## config.mk

```make
export PLATFORM = ihp-sg13g2
export DESIGN_NAME = alu_arbiter
export DESIGN_NICKNAME = d
export VERILOG_FILES = /design/src/rtl/alu_arbiter.sv
export SDC_FILE = /design/constraint.sdc
export NUM_CORES = 1
export LEC_CHECK = 0
export BUFFER_PORTS_ARGS = -buffer_cell sg13g2_buf_2
export CAP_MARGIN = 15
export CORE_ASPECT_RATIO = 1.2
export CORE_MARGIN = 22
export CORE_UTILIZATION = 51
export CTS_CLUSTER_DIAMETER = 40
export CTS_CLUSTER_SIZE = 5
export DETAILED_ROUTE_END_ITERATION = 10
export GPL_ROUTABILITY_DRIVEN = 0
export PLACE_DENSITY = 0.95
export RECOVER_POWER = 100
export SYNTH_ARGS = -nofsm -noshare
export SYNTH_HDL_FRONTEND = slang
export SYNTH_SLANG_ARGS = --single-unit
export TNS_END_PERCENT = 5
```

## constraint.sdc

```tcl
create_clock -name clk -period 2.27 [get_ports clk]
set_input_delay 0.3405 -clock clk [delete_from_list [all_inputs] [get_ports clk]]
set_output_delay 0.3405 -clock clk [all_outputs]
set_load 0.005 [all_outputs]
```

## src/rtl/alu_arbiter.sv

```systemverilog
// Two-requester round-robin front end for one shared combinational ALU.
// Each accepted request runs through IDLE -> EXEC -> RESP, so one operation completes every three cycles.
package alu_arbiter_pkg;
    typedef enum logic [2:0] {
        OP_ADD  = 3'd0,
        OP_SUB  = 3'd1,
        OP_MULT = 3'd2,
        OP_AND  = 3'd3,
        OP_OR   = 3'd4,
        OP_XOR  = 3'd5
    } op_code_e;
endpackage

module alu_arbiter
    import alu_arbiter_pkg::*;
#(
    parameter int N = 4
) (
    input  logic           clk,
    input  logic           rst,
    input  logic           req0_valid,
    input  logic           req1_valid,
    output logic           req0_ready,
    output logic           req1_ready,
    input  logic [N-1:0]   req0_a,
    input  logic [N-1:0]   req0_b,
    input  logic [N-1:0]   req1_a,
    input  logic [N-1:0]   req1_b,
    input  op_code_e       req0_op,
    input  op_code_e       req1_op,
    input  logic           req0_cin,
    input  logic           req1_cin,
    output logic [N-1:0]   alu_a,
    output logic [N-1:0]   alu_b,
    output op_code_e       alu_op,
    output logic           alu_cin,
    input  logic [N-1:0]   alu_out,
    input  logic [2*N-1:0] alu_mult,
    input  logic           alu_z,
    input  logic           alu_nf,
    input  logic           alu_v,
    input  logic           alu_cout,
    output logic           rsp_valid,
    input  logic           rsp_ready,
    output logic           rsp_id,
    output logic [N-1:0]   rsp_out,
    output logic [2*N-1:0] rsp_mult,
    output logic           rsp_z,
    output logic           rsp_nf,
    output logic           rsp_v,
    output logic           rsp_cout,
    output logic           busy
);
    typedef enum logic [1:0] {IDLE, EXEC, RESP} state_e;

    state_e state;
    logic   last;   // requester served most recently; also the id of the op in flight
    logic   grant;
    logic   idle;
    logic   accept;

    // A lone requester always wins; on a tie the one not served last wins.
    always_comb begin
        grant = req1_valid;
        if (req0_valid && req1_valid)
            grant = ~last;
    end

    assign idle       = (state == IDLE) && !rst;
    assign req0_ready = idle && req0_valid && !grant;
    assign req1_ready = idle && req1_valid && grant;
    assign accept     = req0_ready || req1_ready;
    assign busy       = (state != IDLE);
    assign rsp_valid  = (state == RESP);

    // The alu_* registers double as the operand latch, so they read zero/Add outside EXEC.
    always_ff @(posedge clk) begin
        if (rst) begin
            state    <= IDLE;
            last     <= 1'b1;
            alu_a    <= '0;
            alu_b    <= '0;
            alu_op   <= OP_ADD;
            alu_cin  <= 1'b0;
            rsp_id   <= 1'b0;
            rsp_out  <= '0;
            rsp_mult <= '0;
            rsp_z    <= 1'b0;
            rsp_nf   <= 1'b0;
            rsp_v    <= 1'b0;
            rsp_cout <= 1'b0;
        end else begin
            case (state)
                IDLE: begin
                    if (accept) begin
                        alu_a   <= grant ? req1_a   : req0_a;
                        alu_b   <= grant ? req1_b   : req0_b;
                        alu_op  <= grant ? req1_op  : req0_op;
                        alu_cin <= grant ? req1_cin : req0_cin;
                        last    <= grant;
                        state   <= EXEC;
                    end
                end
                EXEC: begin
                    rsp_id   <= last;
                    rsp_out  <= alu_out;
                    rsp_mult <= alu_mult;
                    rsp_z    <= alu_z;
                    rsp_nf   <= alu_nf;
                    rsp_v    <= alu_v;
                    rsp_cout <= alu_cout;
                    alu_a    <= '0;
                    alu_b    <= '0;
                    alu_op   <= OP_ADD;
                    alu_cin  <= 1'b0;
                    state    <= RESP;
                end
                RESP: begin
                    if (rsp_ready)
                        state <= IDLE;
                end
                default: state <= IDLE;
            endcase
        end
    end
endmodule

```

==> results of run 1 <==
==> cell usage after synthesis <==
master    instances
and2_1           12
nor2_2            1
tiehi             1
nand2_2           1
nand2b_1          1
buf_1             2
a21oi_1          18
buf_8             3
inv_1             3
nor2_1            2
or3_1             1
nor4_1            1
nor3_1            1
nand2_1          34
mux2_1           12
buf_2             2
inv_2             2
a21o_1           14
dfrbpq_1         32
nor3_2            1
nor2b_2           1
a21oi_2           2
nand3_1           1
==> stage by stage <==
step | cell area, µm² | total power, W | worst slack [ps]
global placement | 3661 | 0.0009835 | 996.1
finish | 3712 | 0.001242 | 947.5
global route | 3712 | 0.001289 | 830.1
floorplan | 2994 | 0.0009158 | 1201
detailed placement | 3661 | 0.0009886 | 931.7
CTS | 3792 | 0.001262 | 967.0
==> worst paths after layout <==
check	end	slack, ps	cells after the start
setup reg to reg	alu_op[2]	1010	5
setup / recovery	req0_ready	950	4
hold reg to reg	rsp_id	290	2
hold / removal	rsp_mult[6]	280	2
==> report_power, final <==
group / internal, W / switching, W / total [W]
Clock: 0.000145 / 0.000130 / 0.000274
Sequential: 0.000814 / 0.0000135 / 0.000828
Combinational: 0.0000690 / 0.0000709 / 0.000140
==> final cells by class <==
type	count	area, µm²	area share, %
sequential	32	1568	42.23
multi-input combinational	103	1041	28.05
timing repair buffer	87	711.2	19.16
tie	32	232.2	6.256
clock buffer	9	130.6	3.519
inverter	5	29.03	0.7820
==> cell families (layout without fill, tap and decap cells) <==
group                  count (synthesis)  count (layout)  share of synthesized area [%]
AOI/OAI and AO/OA                     34              34                          13.37
buffers and inverters                 12             101                          4.849
DFF                                   32              32                          56.62
muxes                                 12              12                          7.864
other                                  1              32                         0.2621
and+or+nand+nor                       57              57                          17.04
==> sequential cells by signal, indices dropped and copies added (netlist names) <==
name and count:
alu_a 4, alu_b 4, alu_cin 1, alu_op 3
last 1, rsp_cout 1, rsp_id 1, rsp_mult 8
rsp_nf 1, rsp_out 4, rsp_v 1, rsp_z 1
state 2
==> layout by cell type, fill, tap and decap left out <==
master and count:
buf_2 44, buf_1 43, nand2_1 35, dfrbpq_1 32
tiehi 32, a21oi_1 18, a21o_1 14, mux2_1 12
and2_1 12, buf_4 9, inv_1 4, nor2_1 3
a21oi_2 2, nor3_1 2, inv_2 1, nor4_1 1
or3_1 1, nor2b_1 1, nand2b_1 1, nand3_1 1
==> routing by layer <==
metal	vias to the layer above	GRT usage, %	share of wire (%)
Metal1	724	-	-
Metal2	581	17.54	55
Metal3	10	9.932	44
Metal4	0	0	0.88
Metal5	-	0	0
==> impl_table.tex, run 1 <==
\begin{tabular}{lr}
\hline
Metric & Value \\
\hline
\multicolumn{2}{l}{\textbf{Outcome}} \\
\quad Result of the run & completed \\
\multicolumn{2}{l}{\textbf{Die}} \\
\quad Total core area & 5296 µm² \\
\quad Number of cell rows & 21 \\
\quad Floorplan die height & 124.7 µm \\
\quad Die ar. & 13880 µm² \\
\quad DIE WIDTH & 111.3 µm \\
\quad I/O pin count & 78 \\
\quad Initial Util & 52.28\% \\
\quad TAP cells & 0 \\
\multicolumn{2}{l}{\textbf{Yosys}} \\
\quad Post-synthesis register bit count & 32 \\
\quad Mean post-synth cell area & 18.71 µm² \\
\quad Yosys warnings & 1 \\
\quad Cell type contributing the most total cell area after synthesis & dfrbpq\_1 \\
\quad Number of different library cells in the post-synthesis netlist & 23 \\
\quad Instance count of the mapped netlist & 148 \\
\quad Post-synthesis cell area & 2769 µm² \\
\quad Post-synth top area share & 56.62\% \\
\quad Seq/Total Area, Yosys & 56.62\% \\
\quad Leading post-synthesis cells by cell area & dfrbpq\_1 57\%, nand2\_1 8.9\%, mux2\_1 7.9\% \\
\multicolumn{2}{l}{\textbf{Placement}} \\
\quad Placed instance count & 259 \\
\quad Half-perimeter wire length after detailed placement & 5.336 mm \\
\quad Buffers on Ports & 77 \\
\multicolumn{2}{l}{\textbf{Cells and area}} \\
\quad Share of final-layout standard cells stronger than drive strength 1 & 20.90\% \\
\quad Fillers & 288 \\
\quad Layout Utilization & 70.09\% \\
\quad Synthesis-to-finish area growth & 34.08\% \\
\quad Number of nets in the layout & 315 \\
\quad Filler-free cell count of the finished design & 268 \\
\quad Antenna diodes & 0 \\
\multicolumn{2}{l}{\textbf{Route}} \\
\quad Routed wire length & 6.362 mm \\
\quad Wirelength per Cell & 23.74 µm \\
\quad Antenna Nets Post-Route & 0 \\
\quad DR WL Metal3 & 2.818 mm \\
\quad Vias per Instance & 4.907 \\
\quad Post-detailed-route DRC marker count & 0 \\
\quad Initial DRC Count & 53 \\
\quad Metal2 routed wirelength after detailed routing & 3.487 mm \\
\quad Overall via count from detail\_route & 1315 \\
\quad Detailed-routed wire length on Metal4 & 56 µm \\
\quad Drt first pass iters & 4 \\
\multicolumn{2}{l}{\textbf{GRT}} \\
\quad Overall track demand over capacity in global routing & 6.636\% \\
\quad Pin count of the biggest net entering global routing & 9 \\
\quad Vias in the first global route & 1344 \\
\quad Remaining global-route overflow & 0 \\
\quad Antenna violations before repair & 0 \\
\quad Wire length of the first global-routing pass & 9.331 mm \\
\multicolumn{2}{l}{\textbf{STA}} \\
\quad Number of max-fanout violations in the final report & 0 \\
\quad Transition time at the pin with the least slew margin & 337.4 ps \\
\quad Fmax & 756.1 MHz \\
\quad Layout Skew & 4.979 ps \\
\quad RSZ-0062 raised after global routing & no \\
\quad Worst Hold Margin & 279.8 ps \\
\quad Final setup TNS & 0 ps \\
\quad Crit share post-route & 58.26\% \\
\quad Final setup fails & 0 \\
\quad Max Slew Vio Count & 0 \\
\quad Relative slew slack & 86.54\% \\
\quad Post-layout minimum cycle time & 1323 ps \\
\quad Hold violation total from the final report & 0 \\
\multicolumn{2}{l}{\textbf{Hold path}} \\
\quad Hold Startpoint & rst \\
\quad Path category of the worst min-delay check & primary input to flop \\
\multicolumn{2}{l}{\textbf{Run}} \\
\quad Max capacitance violation total & 0 \\
\multicolumn{2}{l}{\textbf{Clock tree}} \\
\quad Number of hold-repair buffers added at the cts stage & 0 \\
\quad Clock insertion delay at the later pin of the skew report & 220 ps \\
\quad Clock tree from TritonCTS & done \\
\quad Number of instances resized during post-cts repair & 0 \\
\quad Clock buffers created by TritonCTS & 9 \\
\quad Cell chosen for the clock root & buf\_4 \\
\quad Num Clock Sinks & 32 \\
\quad Number of buffers inserted by post-CTS setup repair & 0 \\
\quad Maximum level of the CTS H-tree & 3 \\
\quad Clock slew at reported path FFs & 40 ps \\
\quad Max Root-Sink Buffers & 2 \\
\multicolumn{2}{l}{\textbf{Critical path}} \\
\quad Crit. Startpoint & state[0] \\
\quad Delay of the slowest cell on the worst path & 210 ps \\
\quad Startpoint type of the worst setup path & flop \\
\quad Critical path buffers and inverters & 2 \\
\quad Data required time of the critical path & 1930 ps \\
\quad Kind of end point of the critical path & output pin \\
\quad Startpoint-to-endpoint class of the critical path & flop to output pin \\
\quad Max Fanout on Critical Path & 5 \\
\quad Cell-by-cell listing of the critical path & nor2\_1 -> inv\_1 -> nor4\_1 -> buf\_1 \\
\quad Top delay family on crit path & simple AND/OR/NAND/NOR gates \\
\quad Slowest stage cell, crit path & dfrbpq\_1 \\
\quad Arrival time at the worst endpoint & 980 ps \\
\quad Launch point of the worst reg-to-reg path & state[0] \\
\multicolumn{2}{l}{\textbf{Power and ir drop}} \\
\quad LEAKAGE & 112.8 nW \\
\quad Pwr Density & 334.5 nW/µm² \\
\quad Worst IR drop on VDD & 2.684 mV \\
\hline
\end{tabular}
Power figures use the tool's default switching activity.
==> inputs of run 2 (changes only) <==
--- a/config.mk
+++ b/config.mk
@@ -5,16 +5,17 @@
 export SDC_FILE = /design/constraint.sdc
 export NUM_CORES = 1
 export LEC_CHECK = 0
+export ABC_AREA = 1
 export BUFFER_PORTS_ARGS = -buffer_cell sg13g2_buf_2
 export CAP_MARGIN = 15
 export CORE_ASPECT_RATIO = 1.2
 export CORE_MARGIN = 22
-export CORE_UTILIZATION = 51
+export CORE_UTILIZATION = 44
 export CTS_CLUSTER_DIAMETER = 40
 export CTS_CLUSTER_SIZE = 5
 export DETAILED_ROUTE_END_ITERATION = 10
 export GPL_ROUTABILITY_DRIVEN = 0
-export PLACE_DENSITY = 0.95
+export PLACE_DENSITY = 0.88
 export RECOVER_POWER = 100
 export SYNTH_ARGS = -nofsm -noshare
 export SYNTH_HDL_FRONTEND = slang
==> constraint.sdc (replaced) <==
create_clock -name clk -period 1.1 [get_ports clk]
set_input_delay 0.165 -clock clk [delete_from_list [all_inputs] [get_ports clk]]
set_output_delay 0.165 -clock clk [all_outputs]
set_load 0.005 [all_outputs]
==> impl_table.tex, run 2 <==
\begin{tabular}{lr}
\hline
Metric & Value \\
\hline
\multicolumn{2}{l}{\textbf{Yosys}} \\
\quad Instance count of the mapped netlist & 216 (+46\%) \\
\quad Most common cell in the netlist & nand3\_1 \\
\quad Mean post-synth cell area & 14.11 µm² (-25\%) \\
\quad Leading post-synthesis cells by cell area & dfrbpq\_1 51\%, nand3\_1 11\%, inv\_1 6.1\% \\
\quad Yosys warnings & 1 (unchanged) \\
\quad Cell type contributing the most total cell area after synthesis & dfrbpq\_1 \\
\quad Post-synth top area share & 51.43\% (-5.2 points) \\
\quad Most frequent cells after synthesis & 37 x nand3\_1, 34 x inv\_1, 32 x dfrbpq\_1 \\
\quad Most instantiated flip-flop cell in the synthesis netlist & dfrbpq\_1 \\
\quad Number of different library cells in the post-synthesis netlist & 18 (-22\%) \\
\quad Post-synthesis register bit count & 32 (unchanged) \\
\quad Seq/Total Area, Yosys & 51.43\% (-5.2 points) \\
\quad Post-synthesis cell area & 3048 µm² (+10\%) \\
\multicolumn{2}{l}{\textbf{STA}} \\
\quad RSZ-0062 raised after global routing & yes \\
\quad Relative slew slack & 91.47\% (+4.9 points) \\
\quad Number of max-fanout violations in the final report & 0 (unchanged) \\
\quad Max Slew Vio Count & 0 (unchanged) \\
\quad Worst Hold Margin & 90.99 ps (-188.8 ps) \\
\quad Hold violation total from the final report & 0 (unchanged) \\
\quad Fmax & 961.6 MHz \\
\quad Transition time at the pin with the least slew margin & 213.8 ps (-123.7 ps) \\
\quad Layout Skew & 2.749 ps (-2.230 ps) \\
\quad Post-layout minimum cycle time & 1040 ps \\
\quad Final setup fails & 0 (unchanged) \\
\quad Crit share post-route & 94.54\% \\
\multicolumn{2}{l}{\textbf{Die}} \\
\quad TAP cells & 0 (unchanged) \\
\quad Number of cell rows & 23 (+9.5\%) \\
\quad I/O pin count & 78 (unchanged) \\
\quad Total core area & 6594 µm² (+24\%) \\
\quad Floorplan die height & 135.2 µm (+8.4\%) \\
\quad Die ar. & 16220 µm² (+17\%) \\
\quad DIE WIDTH & 120.0 µm (+7.8\%) \\
\quad Initial Util & 46.23\% (-6.0 points) \\
\multicolumn{2}{l}{\textbf{Critical path}} \\
\quad Max Fanout on Critical Path & 8 (+3) \\
\quad Launch point of the worst reg-to-reg path & last \\
\quad Arrival time at the worst endpoint & 1130 ps (+150 ps) \\
\quad Startpoint type of the worst setup path & flop \\
\quad Startpoint-to-endpoint class of the critical path & flop to flop \\
\quad Kind of end point of the critical path & flop \\
\quad Crit. Startpoint & last \\
\quad Worst reg-to-reg setup slack & 60 ps (-950 ps) \\
\quad Data required time of the critical path & 1190 ps (-740 ps) \\
\multicolumn{2}{l}{\textbf{Clock tree}} \\
\quad Number of buffers inserted by post-CTS setup repair & 0 (unchanged) \\
\quad Clock tree from TritonCTS & done \\
\quad Maximum level of the CTS H-tree & 3 (unchanged) \\
\quad Num Clock Sinks & 32 (unchanged) \\
\quad Max Root-Sink Buffers & 2 (unchanged) \\
\quad Clock insertion delay at the later pin of the skew report & 220 ps (about the same) \\
\quad Clock slew at reported path FFs & 40 ps (about the same) \\
\quad Clock buffers created by TritonCTS & 9 (unchanged) \\
\quad Cell chosen for the clock root & buf\_4 \\
\multicolumn{2}{l}{\textbf{Hold path}} \\
\quad Path category of the worst min-delay check & primary input to flop \\
\quad Hold Startpoint & rst \\
\multicolumn{2}{l}{\textbf{Power and ir drop}} \\
\quad Combinational group share of total power & 18.6\% (+7.3 points) \\
\quad Worst IR drop on VDD & 4.435 mV (+65\%) \\
\quad Net Switching & 0.0005972 W (+180\%) \\
\quad Sw Share & 20.51\% (+3.3 points) \\
\quad LEAKAGE & 166.6 nW (+48\%) \\
\quad Pwr Density & 693.4 nW/µm² (+110\%) \\
\quad Part of the total power dissipated in the clock network & 19.0\% (-3.1 points) \\
\quad Flop pwr share & 62.4\% (-4.2 points) \\
\quad Internal portion of total power & 0.002314 W (+130\%) \\
\multicolumn{2}{l}{\textbf{Placement}} \\
\quad Half-perimeter wire length after detailed placement & 6.063 mm (+14\%) \\
\quad Buffers on Ports & 77 (unchanged) \\
\quad Placed instance count & 340 (+31\%) \\
\multicolumn{2}{l}{\textbf{GRT}} \\
\quad Remaining global-route overflow & 0 (unchanged) \\
\quad Pin count of the biggest net entering global routing & 9 (unchanged) \\
\quad Vias in the first global route & 1719 (+28\%) \\
\quad Antenna violations before repair & 0 (unchanged) \\
\quad Overall track demand over capacity in global routing & 6.206\% (-0.43 points) \\
\quad Wire length of the first global-routing pass & 10.86 mm (+16\%) \\
\multicolumn{2}{l}{\textbf{Route}} \\
\quad Drt first pass iters & 4 (unchanged) \\
\quad Overall via count from detail\_route & 1688 (+28\%) \\
\quad Initial DRC Count & 68 (+28\%) \\
\quad Routed wire length & 7.100 mm (+12\%) \\
\quad Vias per Instance & 4.837 (-1.4\%) \\
\quad Antenna Nets Post-Route & 0 (unchanged) \\
\quad Post-detailed-route DRC marker count & 0 (unchanged) \\
\quad Wirelength per Cell & 20.34 µm (-14\%) \\
\multicolumn{2}{l}{\textbf{Cells and area}} \\
\quad Filler-free cell count of the finished design & 349 (+30\%) \\
\quad Fillers & 388 (+35\%) \\
\quad Flip-flop count of the largest register, all copies and words added & 8 (unchanged) \\
\quad Antenna diodes & 0 (unchanged) \\
\quad Sequential cell area & 1569 µm² (+0.12\%) \\
\quad Layout Utilization & 63.68\% (-6.4 points) \\
\quad Number of nets in the layout & 396 (+26\%) \\
\quad Top library cells by usage in the layout, fill and taps aside & 52 x buf\_2, 51 x buf\_1, 37 x nand3\_1 \\
\quad Multi-input combinational cell area & 1176 µm² (+13\%) \\
\quad Most frequent standard cell in the layout excluding fill and tap cells & buf\_2 \\
\quad Synthesis-to-finish area growth & 37.74\% \\
\quad Largest register by flop count & rsp\_mult \\
\quad Share of final-layout standard cells stronger than drive strength 1 & 20.92\% (+0.021 points) \\
\multicolumn{2}{l}{\textbf{Outcome}} \\
\quad Result of the run & completed \\
\multicolumn{2}{l}{\textbf{Run}} \\
\quad Max capacitance violation total & 0 (unchanged) \\
\hline
\end{tabular}
## run 2: cell types whose count changed after synthesis, sizes merged, moves of 14 or more
| cell | delta |
|---|---|
| a21o | -14 |
| inv | +30 |
| nand2 | -14 |
| nand2b | +14 |
| nand3 | +36 |
| nor2 | +20 |
| o21ai | +17 |
## run 2: area by class of cell
cell class,instances,share of cell area [%]
sequential,32,37.38
multi-input combinational,135,28.00
timing repair buffer,106,21.31
tie,32,5.532
inverter,35,4.667
clock buffer,9,3.112
## run 2: path summary, 6_finish.rpt
check	endpoint	cells after the start
setup / recovery	alu_b[0]	8
hold / removal	state[1]	2
setup reg to reg	alu_b[0]	8
hold reg to reg	rsp_mult[6]	2
## run 2: repair_timing
action                     in CTS  in global routing
resized for setup               0                  6
setup endpoints to repair       0                 22
hold endpoints to repair        0                  0
hold buffers                    0                  0
## run 2: stage by stage
step | worst slack, ps | power [W] | cell area (µm²) | TNS [ps]
2_1_floorplan | 211.7 | 0.002124 | 3273 | 0
3_3_place_gp | 42.69 | 0.002388 | 4110 | 0
3_5_place_dp | 14.71 | 0.002405 | 4110 | 0
4_1_cts | 4.934 | 0.002964 | 4240 | 0
5_1_grt | -4.099 | 0.003051 | 4199 | -4.099
6_report | 60.05 | 0.002911 | 4199 | 0
## run 2: worst max-delay path: stages (launching register included)
cell and delay [ps]:
dfrbpq_1 210, a21oi_2 80, nand2_2 40, nand3_1 200, buf_8 150, buf_1 90, nand3_1 40, nand2_1 50
nor2_1 60
## run 2: logic make-up (layout without fill, tap and decap cells)
kind of cell	count (synthesis)	in the layout	share of synthesized area (%)
other	1	32	0.2381
DFF	32	32	51.43
AOI/OAI and AO/OA	36	36	10.89
and+or+nand+nor	99	99	27.20
buffers and inverters	48	150	10.24
## run 2: per-layer routing
metal	track usage, %	vias to the layer above	wire length (µm)
Metal1	-	944	-
Metal2	16.15	727	3917
Metal5	0	-	8
Metal4	0	2	47
Metal3	9.530	15	3128
## run 2: power groups by stage
stage | logic (W) | clock network, W | registers, W
after CTS | 0.000575 | 0.000570 | 0.00182
final | 0.000542 | 0.000553 | 0.00182
after global placement | 0.000557 | 0 | 0.00183
after floorplan | 0.000293 | 0 | 0.00183
after detailed placement | 0.000571 | 0 | 0.00183
after global routing | 0.000613 | 0.000610 | 0.00183
==> inputs of run 3 (changes only) <==
--- a/config.mk
+++ b/config.mk
@@ -9,7 +9,6 @@
 export BUFFER_PORTS_ARGS = -buffer_cell sg13g2_buf_2
 export CAP_MARGIN = 15
 export CORE_ASPECT_RATIO = 1.2
-export CORE_MARGIN = 22
 export CORE_UTILIZATION = 44
 export CTS_CLUSTER_DIAMETER = 40
 export CTS_CLUSTER_SIZE = 5
==> impl_table.tex, run 3 (synthesized netlist as in run 2, its figures left out) <==
\begin{tabular}{lr}
\hline
Metric & Value \\
\hline
\multicolumn{2}{l}{\textbf{GRT}} \\
\quad Overall track demand over capacity in global routing & 7.000\% (+0.79 points) \\
\quad Pin count of the biggest net entering global routing & 9 (unchanged) \\
\quad Antenna violations before repair & 0 (unchanged) \\
\quad Wire length of the first global-routing pass & 10.72 mm (-1.3\%) \\
\quad Remaining global-route overflow & 0 (unchanged) \\
\quad Vias in the first global route & 1763 (+2.6\%) \\
\multicolumn{2}{l}{\textbf{Critical path}} \\
\quad Startpoint type of the worst setup path & flop \\
\quad Kind of end point of the critical path & output pin \\
\quad Arrival time at the worst endpoint & 860 ps (-270 ps) \\
\quad Data required time of the critical path & 940 ps (-250 ps) \\
\quad Cell-by-cell listing of the critical path & nor2\_2 -> nand3\_1 -> buf\_2 -> nor2\_2 -> buf\_2 \\
\quad Top delay family on crit path & simple AND/OR/NAND/NOR gates \\
\quad Slowest stage cell, crit path & dfrbpq\_2 \\
\quad Startpoint-to-endpoint class of the critical path & flop to output pin \\
\quad Critical path buffers and inverters & 2 (unchanged) \\
\quad Max Fanout on Critical Path & 4 (-4) \\
\quad Delay of the slowest cell on the worst path & 210 ps (about the same) \\
\multicolumn{2}{l}{\textbf{Power and ir drop}} \\
\quad Pwr Density & 689.2 nW/µm² (-0.62\%) \\
\quad LEAKAGE & 162.0 nW (-2.7\%) \\
\quad Sw Share & 20.26\% (-0.25 points) \\
\quad Combinational group share of total power & 19.1\% (+0.5 points) \\
\quad Internal portion of total power & 0.002332 W (+0.77\%) \\
\quad Part of the total power dissipated in the clock network & 18.7\% (-0.3 points) \\
\quad Worst IR drop on VDD & 8.067 mV (+82\%) \\
\quad Flop pwr share & 62.2\% (-0.2 points) \\
\quad Net Switching & 0.0005926 W (-0.77\%) \\
\multicolumn{2}{l}{\textbf{Cells and area}} \\
\quad Summed area of non-filler cells in the final layout & 4244 µm² (+1.1\%) \\
\quad Largest register by flop count & rsp\_mult \\
\quad Flip-flop count of the largest register, all copies and words added & 8 (unchanged) \\
\quad Multi-input combinational cell area & 1172 µm² (-0.31\%) \\
\quad Fillers & 372 (-4.1\%) \\
\quad Filler-free cell count of the finished design & 350 (+0.29\%) \\
\quad Share of final-layout standard cells stronger than drive strength 1 & 21.14\% (+0.23 points) \\
\quad Number of nets in the layout & 397 (+0.25\%) \\
\quad Synthesis-to-finish area growth & 39.23\% \\
\quad Antenna diodes & 0 (unchanged) \\
\quad Most frequent standard cell in the layout excluding fill and tap cells & buf\_1 \\
\quad Top library cells by usage in the layout, fill and taps aside & 52 x buf\_1, 50 x buf\_2, 37 x nand3\_1 \\
\quad Sequential cell area & 1573 µm² (+0.23\%) \\
\multicolumn{2}{l}{\textbf{STA}} \\
\quad Final setup fails & 0 (unchanged) \\
\quad Hold violation total from the final report & 0 (unchanged) \\
\quad Relative slew slack & 93.29\% (+1.8 points) \\
\quad Transition time at the pin with the least slew margin & 168.1 ps (-45.66 ps) \\
\quad Worst Hold Margin & 107.1 ps (+16.08 ps) \\
\quad Post-layout minimum cycle time & 1024 ps (-15.93 ps) \\
\quad Final setup TNS & 0 ps (unchanged) \\
\quad Number of max-fanout violations in the final report & 0 (unchanged) \\
\quad Layout Skew & 5.827 ps (+3.078 ps) \\
\quad Crit share post-route & 93.09\% (-1.4 points) \\
\quad Fmax & 976.5 MHz (+1.6\%) \\
\quad Max Slew Vio Count & 0 (unchanged) \\
\multicolumn{2}{l}{\textbf{Clock tree}} \\
\quad Clock tree from TritonCTS & done \\
\quad Clock slew at reported path FFs & 40 ps (about the same) \\
\quad Clock insertion delay at the later pin of the skew report & 220 ps (about the same) \\
\quad Clock buffers created by TritonCTS & 9 (unchanged) \\
\quad Cell chosen for the clock root & buf\_4 \\
\quad Max Root-Sink Buffers & 2 (unchanged) \\
\quad Num Clock Sinks & 32 (unchanged) \\
\quad Maximum level of the CTS H-tree & 3 (unchanged) \\
\multicolumn{2}{l}{\textbf{Die}} \\
\quad I/O pin count & 78 (unchanged) \\
\quad TAP cells & 0 (unchanged) \\
\quad Die ar. & 14000 µm² (-14\%) \\
\quad Floorplan die height & 126.2 µm (-6.7\%) \\
\quad Initial Util & 46.52\% (+0.29 points) \\
\quad DIE WIDTH & 111.0 µm (-7.5\%) \\
\quad Total core area & 6552 µm² (-0.63\%) \\
\quad Number of cell rows & 23 (unchanged) \\
\multicolumn{2}{l}{\textbf{Route}} \\
\quad Antenna Nets Post-Route & 0 (unchanged) \\
\quad Drt first pass iters & 4 (unchanged) \\
\quad Wirelength per Cell & 19.66 µm (-3.3\%) \\
\quad Overall via count from detail\_route & 1681 (-0.41\%) \\
\quad Routed wire length & 6.882 mm (-3.1\%) \\
\quad Initial DRC Count & 80 (+18\%) \\
\quad Vias per Instance & 4.803 (-0.70\%) \\
\quad Post-detailed-route DRC marker count & 0 (unchanged) \\
\multicolumn{2}{l}{\textbf{Placement}} \\
\quad Half-perimeter wire length after detailed placement & 5.740 mm (-5.3\%) \\
\quad Buffers on Ports & 77 (unchanged) \\
\quad Placed instance count & 339 (-0.29\%) \\
\quad Post-Place Cell Area & 4130 µm² (+0.49\%) \\
\multicolumn{2}{l}{\textbf{Hold path}} \\
\quad Path category of the worst min-delay check & primary input to flop \\
\multicolumn{2}{l}{\textbf{Run}} \\
\quad Max capacitance violation total & 0 (unchanged) \\
\multicolumn{2}{l}{\textbf{Outcome}} \\
\quad Result of the run & completed \\
\hline
\end{tabular}
## run 3: cell types whose count changed in the layout (fill, tap and decap cells not counted), sizes merged
| cell | delta |
|---|---|
| buf | +1 |
## run 3: final cells by class
class	instances	area share, %
tie cells	32	5.472
inverters	35	4.617
flip-flops and latches	32	37.07
repair buffers	107	22.15
multi-input cells	135	27.62
clock buffers	9	3.078
## run 3: repair_timing
| action | CTS | global route |
|---|---|---|
| endpoints found under the hold margin | 0 | 0 |
| resized for setup | 0 | 7 |
| setup buffers | 0 | 2 |
| endpoints found under the setup margin | 0 | 12 |
| hold buffers | 0 | 0 |
## run 3: stage by stage
stage	setup WS, ps	utilization (%)	power (W)
final	75.98	64.77	0.002925
after global routing	-6.173	64.77	0.003075
after CTS	53.08	65.02	0.002969
after detailed placement	56.67	63.03	0.002417
after global placement	118.1	63.03	0.002397
after floorplan	211.7	-	0.002124
## run 3: worst paths after layout
check,start,endpoint,slack [ps],cells past startpoint
min,rst,state[1],110,2
max reg2reg,state[0],alu_b[1],100,8
max,state[0],req0_ready,80,5
min reg2reg,rsp_out[1],rsp_out[1],290,2
## run 3: power groups by stage
stage | Combinational [W] | Sequential [W] | Clock [W]
2_1_floorplan | 0.000293 | 0.00183 | 0
3_3_place_gp | 0.000566 | 0.00183 | 0
3_5_place_dp | 0.000581 | 0.00184 | 0
4_1_cts | 0.000583 | 0.00182 | 0.000566
5_1_grt | 0.000635 | 0.00183 | 0.000608
6_report | 0.000558 | 0.00182 | 0.000548
## run 3: routing by layer
| layer | wire, µm | global-route usage [%] | up-vias |
|---|---|---|---|
| Metal5 | 0 | 0 | - |
| Metal4 | 258 | 0.1379 | 0 |
| Metal3 | 3028 | 10.88 | 37 |
| Metal2 | 3595 | 17.89 | 698 |
| Metal1 | - | - | 946 |
